## src/rtl/fetch_sequencer.sv

```systemverilog
// Owns the PC and fetches one instruction at a time, with at most one request outstanding.
// Build with MISALIGN_TRAP_EN to trap misaligned redirect targets instead of masking them.
module fetch_sequencer #(
   parameter logic [31:0] RESET_VECTOR = 32'h0000_0000,
   parameter logic [31:0] PC_STEP      = 32'd4
) (
   input  logic        clk,
   input  logic        reset,
   input  logic        stall,
   input  logic        pc_src,
   input  logic [31:0] target_address,
   output logic        imem_req,
   output logic [31:0] imem_addr,
   input  logic        imem_ready,
   input  logic [31:0] imem_rdata,
   output logic        instr_valid,
   output logic [31:0] instr,
   output logic [31:0] instr_pc,
`ifdef MISALIGN_TRAP_EN
   output logic        fetch_fault,
`endif
   output logic [31:0] pc
);

`ifdef MISALIGN_TRAP_EN
   typedef enum logic [2:0] {S_BOOT, S_REQ, S_WAIT, S_HOLD, S_FAULT} state_t;
`else
   typedef enum logic [2:0] {S_BOOT, S_REQ, S_WAIT, S_HOLD} state_t;
`endif

   state_t      state_q, state_d;
   logic [31:0] pc_q, pc_d;
   logic [31:0] instr_q, instr_d;
   logic [31:0] instr_pc_q, instr_pc_d;
   logic        instr_valid_q, instr_valid_d;
   logic        squash_q, squash_d;
   logic [31:0] tgt_aligned;
`ifdef MISALIGN_TRAP_EN
   logic        fault_q, fault_d;
`endif

   assign tgt_aligned = target_address & ~32'h3;

   always_comb begin
      state_d       = state_q;
      pc_d          = pc_q;
      instr_d       = instr_q;
      instr_pc_d    = instr_pc_q;
      instr_valid_d = instr_valid_q;
      squash_d      = squash_q;
`ifdef MISALIGN_TRAP_EN
      fault_d       = fault_q;
`endif
      case (state_q)
         S_BOOT: state_d = S_REQ;
         S_REQ: begin
            if (pc_src) pc_d = tgt_aligned;
            else        state_d = S_WAIT;
         end
         S_WAIT: begin
            // A redirect that coincides with the response discards it right away.
            if (pc_src) begin
               pc_d = tgt_aligned;
               if (imem_ready) begin
                  squash_d = 1'b0;
                  state_d  = S_REQ;
               end else begin
                  squash_d = 1'b1;
               end
            end else if (imem_ready) begin
               if (squash_q) begin
                  squash_d = 1'b0;
                  state_d  = S_REQ;
               end else begin
                  instr_d       = imem_rdata;
                  instr_pc_d    = pc_q;
                  instr_valid_d = 1'b1;
                  pc_d          = pc_q + PC_STEP;
                  state_d       = S_HOLD;
               end
            end
         end
         S_HOLD: begin
            if (pc_src) begin
               instr_valid_d = 1'b0;
               pc_d          = tgt_aligned;
               state_d       = S_REQ;
            end else if (!stall) begin
               instr_valid_d = 1'b0;
               state_d       = S_REQ;
            end
         end
`ifdef MISALIGN_TRAP_EN
         S_FAULT: state_d = S_FAULT;
`endif
         default: state_d = S_BOOT;
      endcase
`ifdef MISALIGN_TRAP_EN
      if (pc_src && (target_address[1:0] != 2'b00) &&
          (state_q == S_REQ || state_q == S_WAIT || state_q == S_HOLD)) begin
         state_d       = S_FAULT;
         pc_d          = target_address;
         fault_d       = 1'b1;
         instr_valid_d = 1'b0;
         squash_d      = 1'b0;
      end
`endif
   end

   always_ff @(posedge clk) begin
      if (reset) begin
         state_q       <= S_BOOT;
         pc_q          <= RESET_VECTOR;
         instr_q       <= 32'h0;
         instr_pc_q    <= 32'h0;
         instr_valid_q <= 1'b0;
         squash_q      <= 1'b0;
`ifdef MISALIGN_TRAP_EN
         fault_q       <= 1'b0;
`endif
      end else begin
         state_q       <= state_d;
         pc_q          <= pc_d;
         instr_q       <= instr_d;
         instr_pc_q    <= instr_pc_d;
         instr_valid_q <= instr_valid_d;
         squash_q      <= squash_d;
`ifdef MISALIGN_TRAP_EN
         fault_q       <= fault_d;
`endif
      end
   end

   assign imem_req    = (state_q == S_REQ) && !pc_src;
   assign imem_addr   = pc_q;
   assign pc          = pc_q;
   assign instr       = instr_q;
   assign instr_pc    = instr_pc_q;
   assign instr_valid = instr_valid_q;
`ifdef MISALIGN_TRAP_EN
   assign fetch_fault = fault_q;
`endif

endmodule

```

## config.mk

```make
export PLATFORM = ihp-sg13g2
export DESIGN_NAME = fetch_sequencer
export DESIGN_NICKNAME = d
export VERILOG_FILES = /design/src/rtl/fetch_sequencer.sv
export SDC_FILE = /design/constraint.sdc
export NUM_CORES = 1
export LEC_CHECK = 0
export ABC_AREA = 0
export BUFFER_PORTS_ARGS = -buffer_cell sg13g2_buf_2
export CORE_ASPECT_RATIO = 0.9
export CORE_UTILIZATION = 52
export DETAILED_ROUTE_END_ITERATION = 12
export MAX_ROUTING_LAYER = Metal4
export PLACE_DENSITY_LB_ADDON = 0.05
export RECOVER_POWER = 100
export SYNTH_ARGS = -nofsm -noshare
export SYNTH_HDL_FRONTEND = slang
export SYNTH_SLANG_ARGS = --single-unit
```

## constraint.sdc

```tcl
create_clock -name clk -period 1.47 [get_ports clk]
set_input_delay 0.294 -clock clk [delete_from_list [all_inputs] [get_ports clk]]
set_output_delay 0.294 -clock clk [all_outputs]
set_load 0.03 [all_outputs]
```

# ---- After elaboration in Yosys (flattened, before gate mapping)
# Index checks and enable logic that the tools add are counted.
dict set report op_classes {
  n_eq_ne 11
  mux 22
  reduce_logical 12
  bitwise 2
  n_addsub 1
}
# cell count
set ops {}
lappend ops {{2-to-1 mux 32 bit} 4}
lappend ops {{one-hot mux 32 bit (2 select lines)} 1}
lappend ops {{adder 32 x 3 -> 32 bit (second input constant)} 1}
lappend ops {{2-to-1 mux 3 bit} 6}
lappend ops {{one-hot mux 3 bit (4 select lines)} 1}
lappend ops {{!= test 3 bit (second input constant)} 3}
lappend ops {{2-to-1 mux 1 bit} 8}
lappend ops {{!= test 2 bit (second input constant)} 4}
lappend ops {{AND reduction 4 bit} 2}
lappend ops {{== test 3 x 2 -> 1 bit (second input constant)} 2}
lappend ops {{nonzero test 2 bit} 3}
lappend ops {{AND reduction 5 bit} 1}
lappend ops {{== test 3 x 1 -> 1 bit (second input constant)} 1}
lappend ops {{logical NOT 3 bit} 1}
lappend ops {{AND reduction 3 bit} 1}
lappend ops {{2-to-1 mux 2 bit} 1}
lappend ops {{!= test 2 x 1 -> 1 bit (second input constant)} 1}
lappend ops {{inverter 1 bit} 2}
lappend ops {{one-hot mux 1 bit (2 select lines)} 1}
lappend ops {{AND reduction 2 bit} 1}
lappend ops {{OR reduction 2 bit} 1}
lappend ops {{logical AND 1 bit} 1}
lappend ops {{logical NOT 1 bit} 1}
dict set report word_totals {
  in_bits 69
  register_bits 101
  word_cells 54
  output_inout_bits 130
}

# ---- Longest topological paths before layout
# Gate-level depths: netlist of run 1.
dict set report depth {
  ltp_word 5
  mapped_depth 9
  mapped_depth_nobuf 5
}

# ---- Least setup slack after synthesis of run 1
# Ideal clock, no wire load.
dict set report synth_path {
  kind {register to register}
  from {reg pc_q[3], in the netlist imem_addr[3]}
  to {reg pc_q[28], in the netlist imem_addr[28]}
  setup_ps 138
  stages_incl_launch_ff 8
  synth_period_minus_slack_ps 1381
  required_ps 1332
  arrival_time_ps 1243
  setup_slack_ps 89
  n_path_buf 2
  cell_sequence {dfrbpq_1 -> buf_8 -> and4_1 -> buf_8 -> nand4_1 -> nor3_2 -> nand4_1 -> a221oi_1}
}
dict set report synth_between {
  elab_chain_len 5
}
# element line
set synth_lines {}
lappend synth_lines {{from (decl)} 32} ;# logic [31:0] pc_q, pc_d;
lappend synth_lines {{from (signal assigned)} 123} ;# pc_q <= pc_d;
lappend synth_lines {{adder 32 x 3 -> 32 bit} 78} ;# pc_d = pc_q + PC_STEP;
lappend synth_lines {{2-to-1 mux 32 bit} 71} ;# if (squash_q) begin
lappend synth_lines {{2-to-1 mux 32 bit} 70} ;# end else if (imem_ready) begin
lappend synth_lines {{2-to-1 mux 32 bit} 62} ;# if (pc_src) begin
lappend synth_lines {{one-hot mux 32 bit (2 select lines)} 54} ;# case (state_q)
# No other way between the ends. The select of a mux whose other input is x is not followed.
# A chain may end at the register's enable or synchronous reset.

# ---- Worst setup path in the final report of run 1
dict set report layout_path {
  from {reg pc_q[2], in the netlist imem_addr[2]}
  to {reg pc_q[18], in the netlist imem_addr[18]}
}
# Same word-level chain as after synthesis.

==> results of run 1 <==
==> cells by family after synthesis <==
family	Yosys count	synth area share, %
flip-flops	96	48.9
AND/OR/NAND/NOR	277	24.7
AO/OA/AOI/OAI	153	15.2
buffers and inverters	108	9.49
other	2	0.151
multiplexers	8	1.51
==> per-layer routing <==
layer   track usage [%]  part of all wire, %  vias to the layer above
Metal5                -                    0                        -
Metal4                0                  3.5                        0
Metal3             16.4                   44                      145
Metal2             27.2                   53                     2354
Metal1                -                    -                     2738
==> power groups by stage <==
| stage | combinational [uW] | clock, uW | sequential [uW] |
|---|---|---|---|
| finish | 636 | 2390 | 3680 |
| global route | 695 | 2520 | 3680 |
| CTS | 661 | 2430 | 3680 |
| detailed placement | 657 | 0 | 3710 |
| global placement | 646 | 0 | 3710 |
| floorplan | 342 | 0 | 3780 |
==> final timing paths <==
kind                                 endpoint  slack, ns  cells past startpoint
worst max-delay path            imem_addr[18]       0.11                      6
worst max register to register  imem_addr[18]       0.11                      6
worst min-delay path                instr[15]       0.17                      3
worst min register to register    instr_valid       0.29                      2
==> registers in the layout, indices dropped and copies added (netlist names) <==
name and count:
imem_addr 30, instr_pc 30, instr 32, state_q 2, instr_valid 1, squash_q 1
==> repair_timing <==
item,4_1_cts,5_1_grt
gates resized for setup,0,1
setup buffers,0,1
hold endpoints to repair,0,0
setup endpoints to repair,0,3
==> Yosys cell counts (all sizes together) <==
cell / instances / area [um^2]
a21oi: 99 / 898
and2: 10 / 90.7
and3: 7 / 88.9
dfrbpq: 96 / 4700
or2: 5 / 45.4
o21ai: 31 / 281
nand2b: 10 / 90.7
nand2: 149 / 1090
inv: 15 / 81.6
and4: 5 / 72.6
a221oi: 7 / 102
tielo: 1 / 7.26
nor2b: 2 / 18.1
nor4: 11 / 174
a22oi: 10 / 108
nand4: 13 / 142
nand3: 11 / 99.8
nor2: 28 / 214
or4: 1 / 14.5
nand3b: 3 / 38.1
a21o: 6 / 76.2
mux2: 8 / 145
tiehi: 1 / 7.26
buf: 93 / 831
nor3: 22 / 207
==> area by class of cell <==
cell class | count | area, um^2 | area share, %
multi-input cells | 438 | 3990 | 31.7
clock buffers | 17 | 749 | 5.96
tie cells | 102 | 740 | 5.89
inverters | 15 | 81.6 | 0.650
flip-flops and latches | 96 | 4700 | 37.4
repair buffers | 283 | 2310 | 18.4
==> worst register-to-register path, stage delays in order, from the launching register on <==
cell and delay (ns):
dfrbpq_1 0.21, and4_1 0.25, nand2_1 0.20, buf_1 0.18, nor2_1 0.14, nand3_1 0.11, a221oi_1 0.14
==> per-stage QoR <==
step | total power (uW) | instance area [um^2] | worst slack (ns)
after global routing | 6900 | 12600 | 0.00347
after floorplan | 4120 | 10300 | 0.0890
after CTS | 6760 | 12800 | 0.101
after global placement | 4350 | 12000 | 0.109
after detailed placement | 4370 | 12000 | 0.0586
final | 6700 | 12600 | 0.113
==> impl_metrics.tcl, run 1 <==
set metrics [dict create \
    outcome "finished with violations" \
    violations "fanout limit" \
    clockRootBuffer "buf_8" \
    metal3_wirelength_um 10200 \
    gp_congestion 0.714 \
    syn2layout_area_growth_pct 30.6 \
    vias_per_cell 5.51 \
    syn_inst 644 \
    grt_pass1_wl_um 35700 \
    rr_startpoint "imem_addr[2]" \
    cp.required_ns 1.62 \
    path_delay_family "simple AND/OR/NAND/NOR gates" \
    vias 5237 \
    p_comb_share_pct 9.5 \
    grt_util_all_layers_pct 14.7 \
    clkTransAtPathRegs_ns 0.03 \
    rows 33 \
    layout_common_cells "buf_1, nand2_1, a21oi_1, dfrbpq_1, tiehi" \
    nFillCells 958 \
    ys_types 33 \
    numCtsBuffers 17 \
    p_leak_uw 0.383 \
    cts_tree "built" \
    routed-wl-metal4_um 820 \
    yosysWarnings 1 \
    dieArea_um2 29300 \
    final_common_cell "buf_1" \
    hold_class "in2reg" \
    syn_avg_cell_area_um2 14.9 \
    path_max_fanout 5 \
    post-route-util_pct 70.4 \
    switchingPower_uw 1240 \
    rsz0062_at_grt "no" \
    portBuffers 190 \
    seq_area_frac_synth_pct 48.9 \
    fin_skew_ns 0.00521 \
    slowest_stage "and4_1" \
    clk_latency_ns 0.29 \
    period_share_pct 92.3 \
    power_density_nw_per_um2 533 \
    worstMarginPinSlew_ns 0.350 \
    nets 1022 \
    critPathLaunch "imem_addr[2]" \
    stdcell_count 951 \
    tap_cells 0 \
    grt_max_degree 17 \
    clock-sinks 96 \
    die_w_um 178 \
    setup_viol 0 \
    ioPinCount 199 \
    cp.arrival_ns 1.51 \
    fmax_ghz 0.737 \
    path_buf_inv 1 \
    cpPeakStageDelay_ns 0.25 \
    post_drt_wl_per_cell_um 24.6 \
    firstDrtPassIters 4 \
    synthesis.area_um2 9620 \
    antenna_found_initial 0 \
    clock_power_share_pct 35.6 \
    die_h_um 164 \
    drv_slew 0 \
    relSlewSlack_pct 86.0 \
    ctsHtreeMaxLevel 4 \
    hold_ws_ns 0.169 \
    hp-start "imem_rdata[15]" \
    start_util_pct 53.9 \
    p_int_uw 5460 \
    fin_tns_setup_ns 0 \
    core_um2 17800 \
    critPathCaptureType "flip-flop" \
    placedCellCount 933 \
    crit_path_cell_trace "and4_1 -> nand2_1 -> buf_1 -> nor2_1 -> nand3_1 -> a221oi_1" \
    wl_metal2_um 12400 \
    swShare_pct 18.5 \
    grt_pass1_vias 5372 \
    fin_crit_ns 1.36 \
    worstSetupPathType "reg2reg" \
    vdd_drop_max_v 0.0147 \
    startpoint_type "flip-flop" \
    grt-ovfl-total 0 \
    drc 0 \
    drv_fanout 1 \
    pwr-share-seq_pct 54.9 \
    drive_above_1_share_pct 11.9 \
    place_hpwl_um 19000 \
    final_antenna_net_count 0 \
    hold_violations 0 \
    ctsLongestPathBuffers 2 \
    drt_iter0_drc 264 \
    ys_ff_latch 96 \
    diodes 0 \
    cts_hold_buf 0 \
    drv_cap 0 \
    drt-total-wl_um 23400 \
]
(Power assumes the default switching activity.)
==> run 2: changes to the inputs <==
--- a/config.mk
+++ b/config.mk
@@ -13,6 +13,7 @@
 export MAX_ROUTING_LAYER = Metal4
 export PLACE_DENSITY_LB_ADDON = 0.05
 export RECOVER_POWER = 100
+export SETUP_SLACK_MARGIN = 0.15
 export SYNTH_ARGS = -nofsm -noshare
 export SYNTH_HDL_FRONTEND = slang
 export SYNTH_SLANG_ARGS = --single-unit
==> impl_metrics.tcl, run 2 (same netlist as run 1, synthesis figures left out) <==
set metrics [dict create \
    cts_tree "built" \
    grt_max_degree 17 \
    outcome "finished with violations" \
    clockRootBuffer "buf_8" \
    hold_class "in2reg" \
    worstMarginPinSlew_ns 0.255 \
    drv_cap 0 \
    grt_util_all_layers_pct 15.3 \
    grt_pass1_wl_um 37100 \
    vias 5414 \
    clock-sinks 96 \
    rows 33 \
    worstSetupPathType "reg2reg" \
    vdd_drop_max_v 0.0114 \
    drt_iter0_drc 298 \
    syn2layout_area_growth_pct 33.7 \
    layout_common_cells "buf_1, nand2_1, a21oi_1, tiehi, dfrbpq_1" \
    critPathCaptureType "flip-flop" \
    firstDrtPassIters 6 \
    dieArea_um2 29300 \
    drc 0 \
    portBuffers 190 \
    gp_congestion 0.686 \
    setup_viol 0 \
    place_hpwl_um 19200 \
    die_w_um 178 \
    start_util_pct 53.9 \
    cp.arrival_ns 1.50 \
    drive_above_1_share_pct 13.0 \
    period_share_pct 90.8 \
    post_drt_wl_per_cell_um 24.6 \
    p_total_uw 6900 \
    antenna_found_initial 0 \
    grt-ovfl-total 0 \
    ioPinCount 199 \
    ctsLongestPathBuffers 2 \
    fin_skew_ns 0.00617 \
    clk_latency_ns 0.30 \
    path_max_fanout 3 \
    rsz0062_at_grt "yes" \
    p_leak_uw 0.370 \
    nets 1044 \
    power_density_nw_per_um2 537 \
    relSlewSlack_pct 89.8 \
    diodes 0 \
    placedCellCount 935 \
    final_antenna_net_count 0 \
    drt-total-wl_um 24300 \
    fin_tns_setup_ns 0 \
    final_common_cell "buf_1" \
    grt_pass1_vias 5557 \
    numCtsBuffers 17 \
    violations "fanout limit" \
    core_um2 17800 \
    cp.required_ns 1.64 \
    drv_fanout 1 \
    ctsHtreeMaxLevel 4 \
    vias_per_cell 5.48 \
    tap_cells 0 \
    stdcell_count 988 \
    fmax_ghz 0.749 \
    largest_register_ffs 32 \
    hold_violations 0 \
    drv_slew 0 \
    fin_crit_ns 1.33 \
    startpoint_type "flip-flop" \
    clkTransAtPathRegs_ns 0.03 \
    die_h_um 164 \
]
==> run 2: worst paths after layout <==
check | startpoint | to | slack, ns | depth (start not counted)
hold reg to reg | instr_valid | instr_valid | 0.29 | 2
hold / removal | imem_rdata[26] | instr[26] | 0.17 | 3
setup / recovery | imem_addr[9] | imem_addr[26] | 0.14 | 8
setup reg to reg | imem_addr[9] | imem_addr[26] | 0.14 | 8
==> run 2: power by group <==
part,switching (uW),internal (uW),total [uW]
combinational,436,199,635
sequential,46.0,3640,3690
clock,840,1740,2580
total,1320,5580,6900
==> run 2: metal layers <==
layer	share of wire [%]	wire [um]	vias up	track usage, %
Metal5	0	0	-	-
Metal3	43	10400	161	16.8
Metal2	54	13100	2456	28.3
Metal4	3.2	780	0	0.233
Metal1	-	-	2797	-
==> run 2: stage by stage <==
stage / hold slack (ns) / setup slack [ns] / cell area (um^2) / util (%)
2_1_floorplan: 0.281 / 0.146 / 10400 / -
3_3_place_gp: 0.283 / 0.102 / 12000 / 67.3
3_5_place_dp: 0.284 / 0.0508 / 12000 / 67.3
4_1_cts: 0.155 / 0.155 / 12900 / 72.2
5_1_grt: 0.151 / 0.0629 / 12900 / 72.1
6_report: 0.169 / 0.135 / 12900 / 72.1
==> run 2: repair_timing <==
| action | in CTS | in global routing |
|---|---|---|
| resized for setup | 2 | 20 |
| hold buffers | 0 | 0 |
| pin swaps | 2 | 16 |
| setup endpoints to repair | 9 | 44 |
| setup buffers | 1 | 20 |
==> run 2: worst max-delay path: stages, from the launching register on <==
cell and delay [ns]:
dfrbpq_2 0.19, and4_2 0.20, buf_1 0.09, buf_1 0.10
nand2_2 0.07, nor3_1 0.16, buf_1 0.15, mux2_1 0.18
a21oi_1 0.07
==> run 2: cell type report <==
| type | count | area, um^2 |
|---|---|---|
| repair buffers | 305 | 2450 |
| clock buffers | 32 | 858 |
| inverters | 15 | 81.6 |
| tie cells | 102 | 740 |
| fillers | 920 | 4980 |
| flip-flops and latches | 96 | 4720 |
| multi-input cells | 438 | 4020 |
==> run 3: changes to the inputs <==
==> constraint.sdc (replaced) <==
create_clock -name clk -period 1.52 [get_ports clk]
set_input_delay 0.304 -clock clk [delete_from_list [all_inputs] [get_ports clk]]
set_output_delay 0.304 -clock clk [all_outputs]
set_load 0.03 [all_outputs]
==> impl_metrics.tcl, run 3 (same netlist as run 1, synthesis figures left out) <==
set metrics [dict create \
    drc 0 \
    place_hpwl_um 18700 \
    firstDrtPassIters 4 \
    crit_path_frequent_cell "buf_1" \
    ioPinCount 199 \
    period_share_pct 91.1 \
    relSlewSlack_pct 86.7 \
    largest_register_ffs 32 \
    fin_tns_setup_ns 0 \
    dieArea_um2 29300 \
    hold_violations 0 \
    clock-sinks 96 \
    rsz0062_at_grt "yes" \
    syn2layout_area_growth_pct 30.6 \
    rows 33 \
    startpoint_type "flip-flop" \
    drv_fanout 1 \
    dp_slack_ns 0.0872 \
    grt_pass1_wl_um 35400 \
    final_antenna_net_count 0 \
    diodes 0 \
    drv_slew 0 \
    clk_latency_ns 0.30 \
    violations "fanout limit" \
    fin_skew_ns 0.00929 \
    wl_metal2_um 12200 \
    routed-wl-metal4_um 802 \
    grt-ovfl-total 0 \
    grt_max_degree 17 \
    drt_iter0_drc 321 \
    nFillCells 942 \
    power_density_nw_per_um2 528 \
    outcome "finished with violations" \
    hold_class "in2reg" \
    metal3_wirelength_um 10400 \
    start_util_pct 53.9 \
    slowest_stage "or2_1" \
    layout_setup_ws_ns 0.136 \
    die_w_um 178 \
    vias_per_cell 5.47 \
    core_um2 17800 \
    ctsHtreeMaxLevel 4 \
    nets 1026 \
    grt_pass1_vias 5322 \
    fin_crit_ns 1.38 \
    post_drt_wl_per_cell_um 24.2 \
    die_h_um 164 \
    drive_above_1_share_pct 10.3 \
    fmax_ghz 0.723 \
    gp_congestion 0.676 \
    cts_tree "built" \
    setup_viol 0 \
    drt-total-wl_um 23400 \
    critPathCaptureType "flip-flop" \
    portBuffers 190 \
    tap_cells 0 \
    numCtsBuffers 17 \
    clkTransAtPathRegs_ns 0.03 \
    vdd_drop_max_v 0.0135 \
    antenna_found_initial 0 \
    path_buf_inv 3 \
    path_max_fanout 8 \
    cp.required_ns 1.69 \
    cp.arrival_ns 1.55 \
    path_delay_family "buffers and inverters" \
    ctsLongestPathBuffers 2 \
    crit_path_cell_trace "buf_1 -> nand3b_1 -> or2_1 -> buf_1 -> buf_2 -> nand2_1 -> a21oi_1" \
    grt_util_all_layers_pct 14.6 \
    clockRootBuffer "buf_8" \
    worstSetupPathType "reg2reg" \
    final_common_cell "buf_1" \
    drv_cap 0 \
    layout_common_cells "buf_1, nand2_1, a21oi_1, tiehi, dfrbpq_1" \
    vias 5297 \
    p_leak_uw 0.385 \
    worstMarginPinSlew_ns 0.334 \
    cpPeakStageDelay_ns 0.24 \
]
-- run 3: what timing repair did --
action                                  CTS  global route
resized for setup                         1             5
hold buffers                              0             0
setup buffers                             0             4
endpoints found under the setup margin    5            37
pin swaps                                 0             3
-- run 3: path summary, 6_finish.rpt --
kind | start | end | slack [ns] | depth (start not counted)
worst max-delay path | state_q[1] | instr_pc[15] | 0.14 | 7
worst min-delay path | reset | state_q[1] | 0.17 | 2
worst max register to register | state_q[1] | instr_pc[15] | 0.14 | 7
worst min register to register | instr_valid | instr_valid | 0.29 | 2
-- run 3: worst reg2reg max path, stage by stage, from the launching register on --
cell and delay [ns]:
dfrbpq_1 0.21, buf_1 0.14, nand3b_1 0.16, or2_1 0.24, buf_1 0.21, buf_2 0.16
nand2_1 0.07, a21oi_1 0.08
-- run 3: where the power goes --
group | internal [uW] | switching, uW | total, uW
clock | 1680 | 795 | 2470
combinational | 182 | 420 | 602
sequential | 3520 | 37.8 | 3550
total | 5380 | 1250 | 6630
-- run 3: per-stage QoR --
step	instance area [um^2]	power, uW	hold WS (ns)	cells	utilization (%)
after global placement	12000	4200	0.282	934	67.0
final	12600	6630	0.173	969	70.4
after global routing	12600	6820	0.158	969	70.4
after CTS	12800	6690	0.161	965	71.8
after floorplan	10400	3990	0.281	744	-
after detailed placement	12000	4210	0.285	934	67.0
-- run 3: final cells by class --
type	count	area [um^2]	area share (%)
sequential	96	4700	37.4
multi-input combinational	438	3940	31.4
timing repair buffer	287	2250	17.9
clock buffer	31	851	6.77
tie	102	740	5.89
inverter	15	81.6	0.650
-- run 3: per-layer routing --
metal	up-vias	part of all wire [%]	GRT usage, %
Metal1	2764	-	-
Metal2	2386	52	26.2
Metal3	147	45	16.8
Metal4	0	3.4	0.140
Metal5	-	0	-
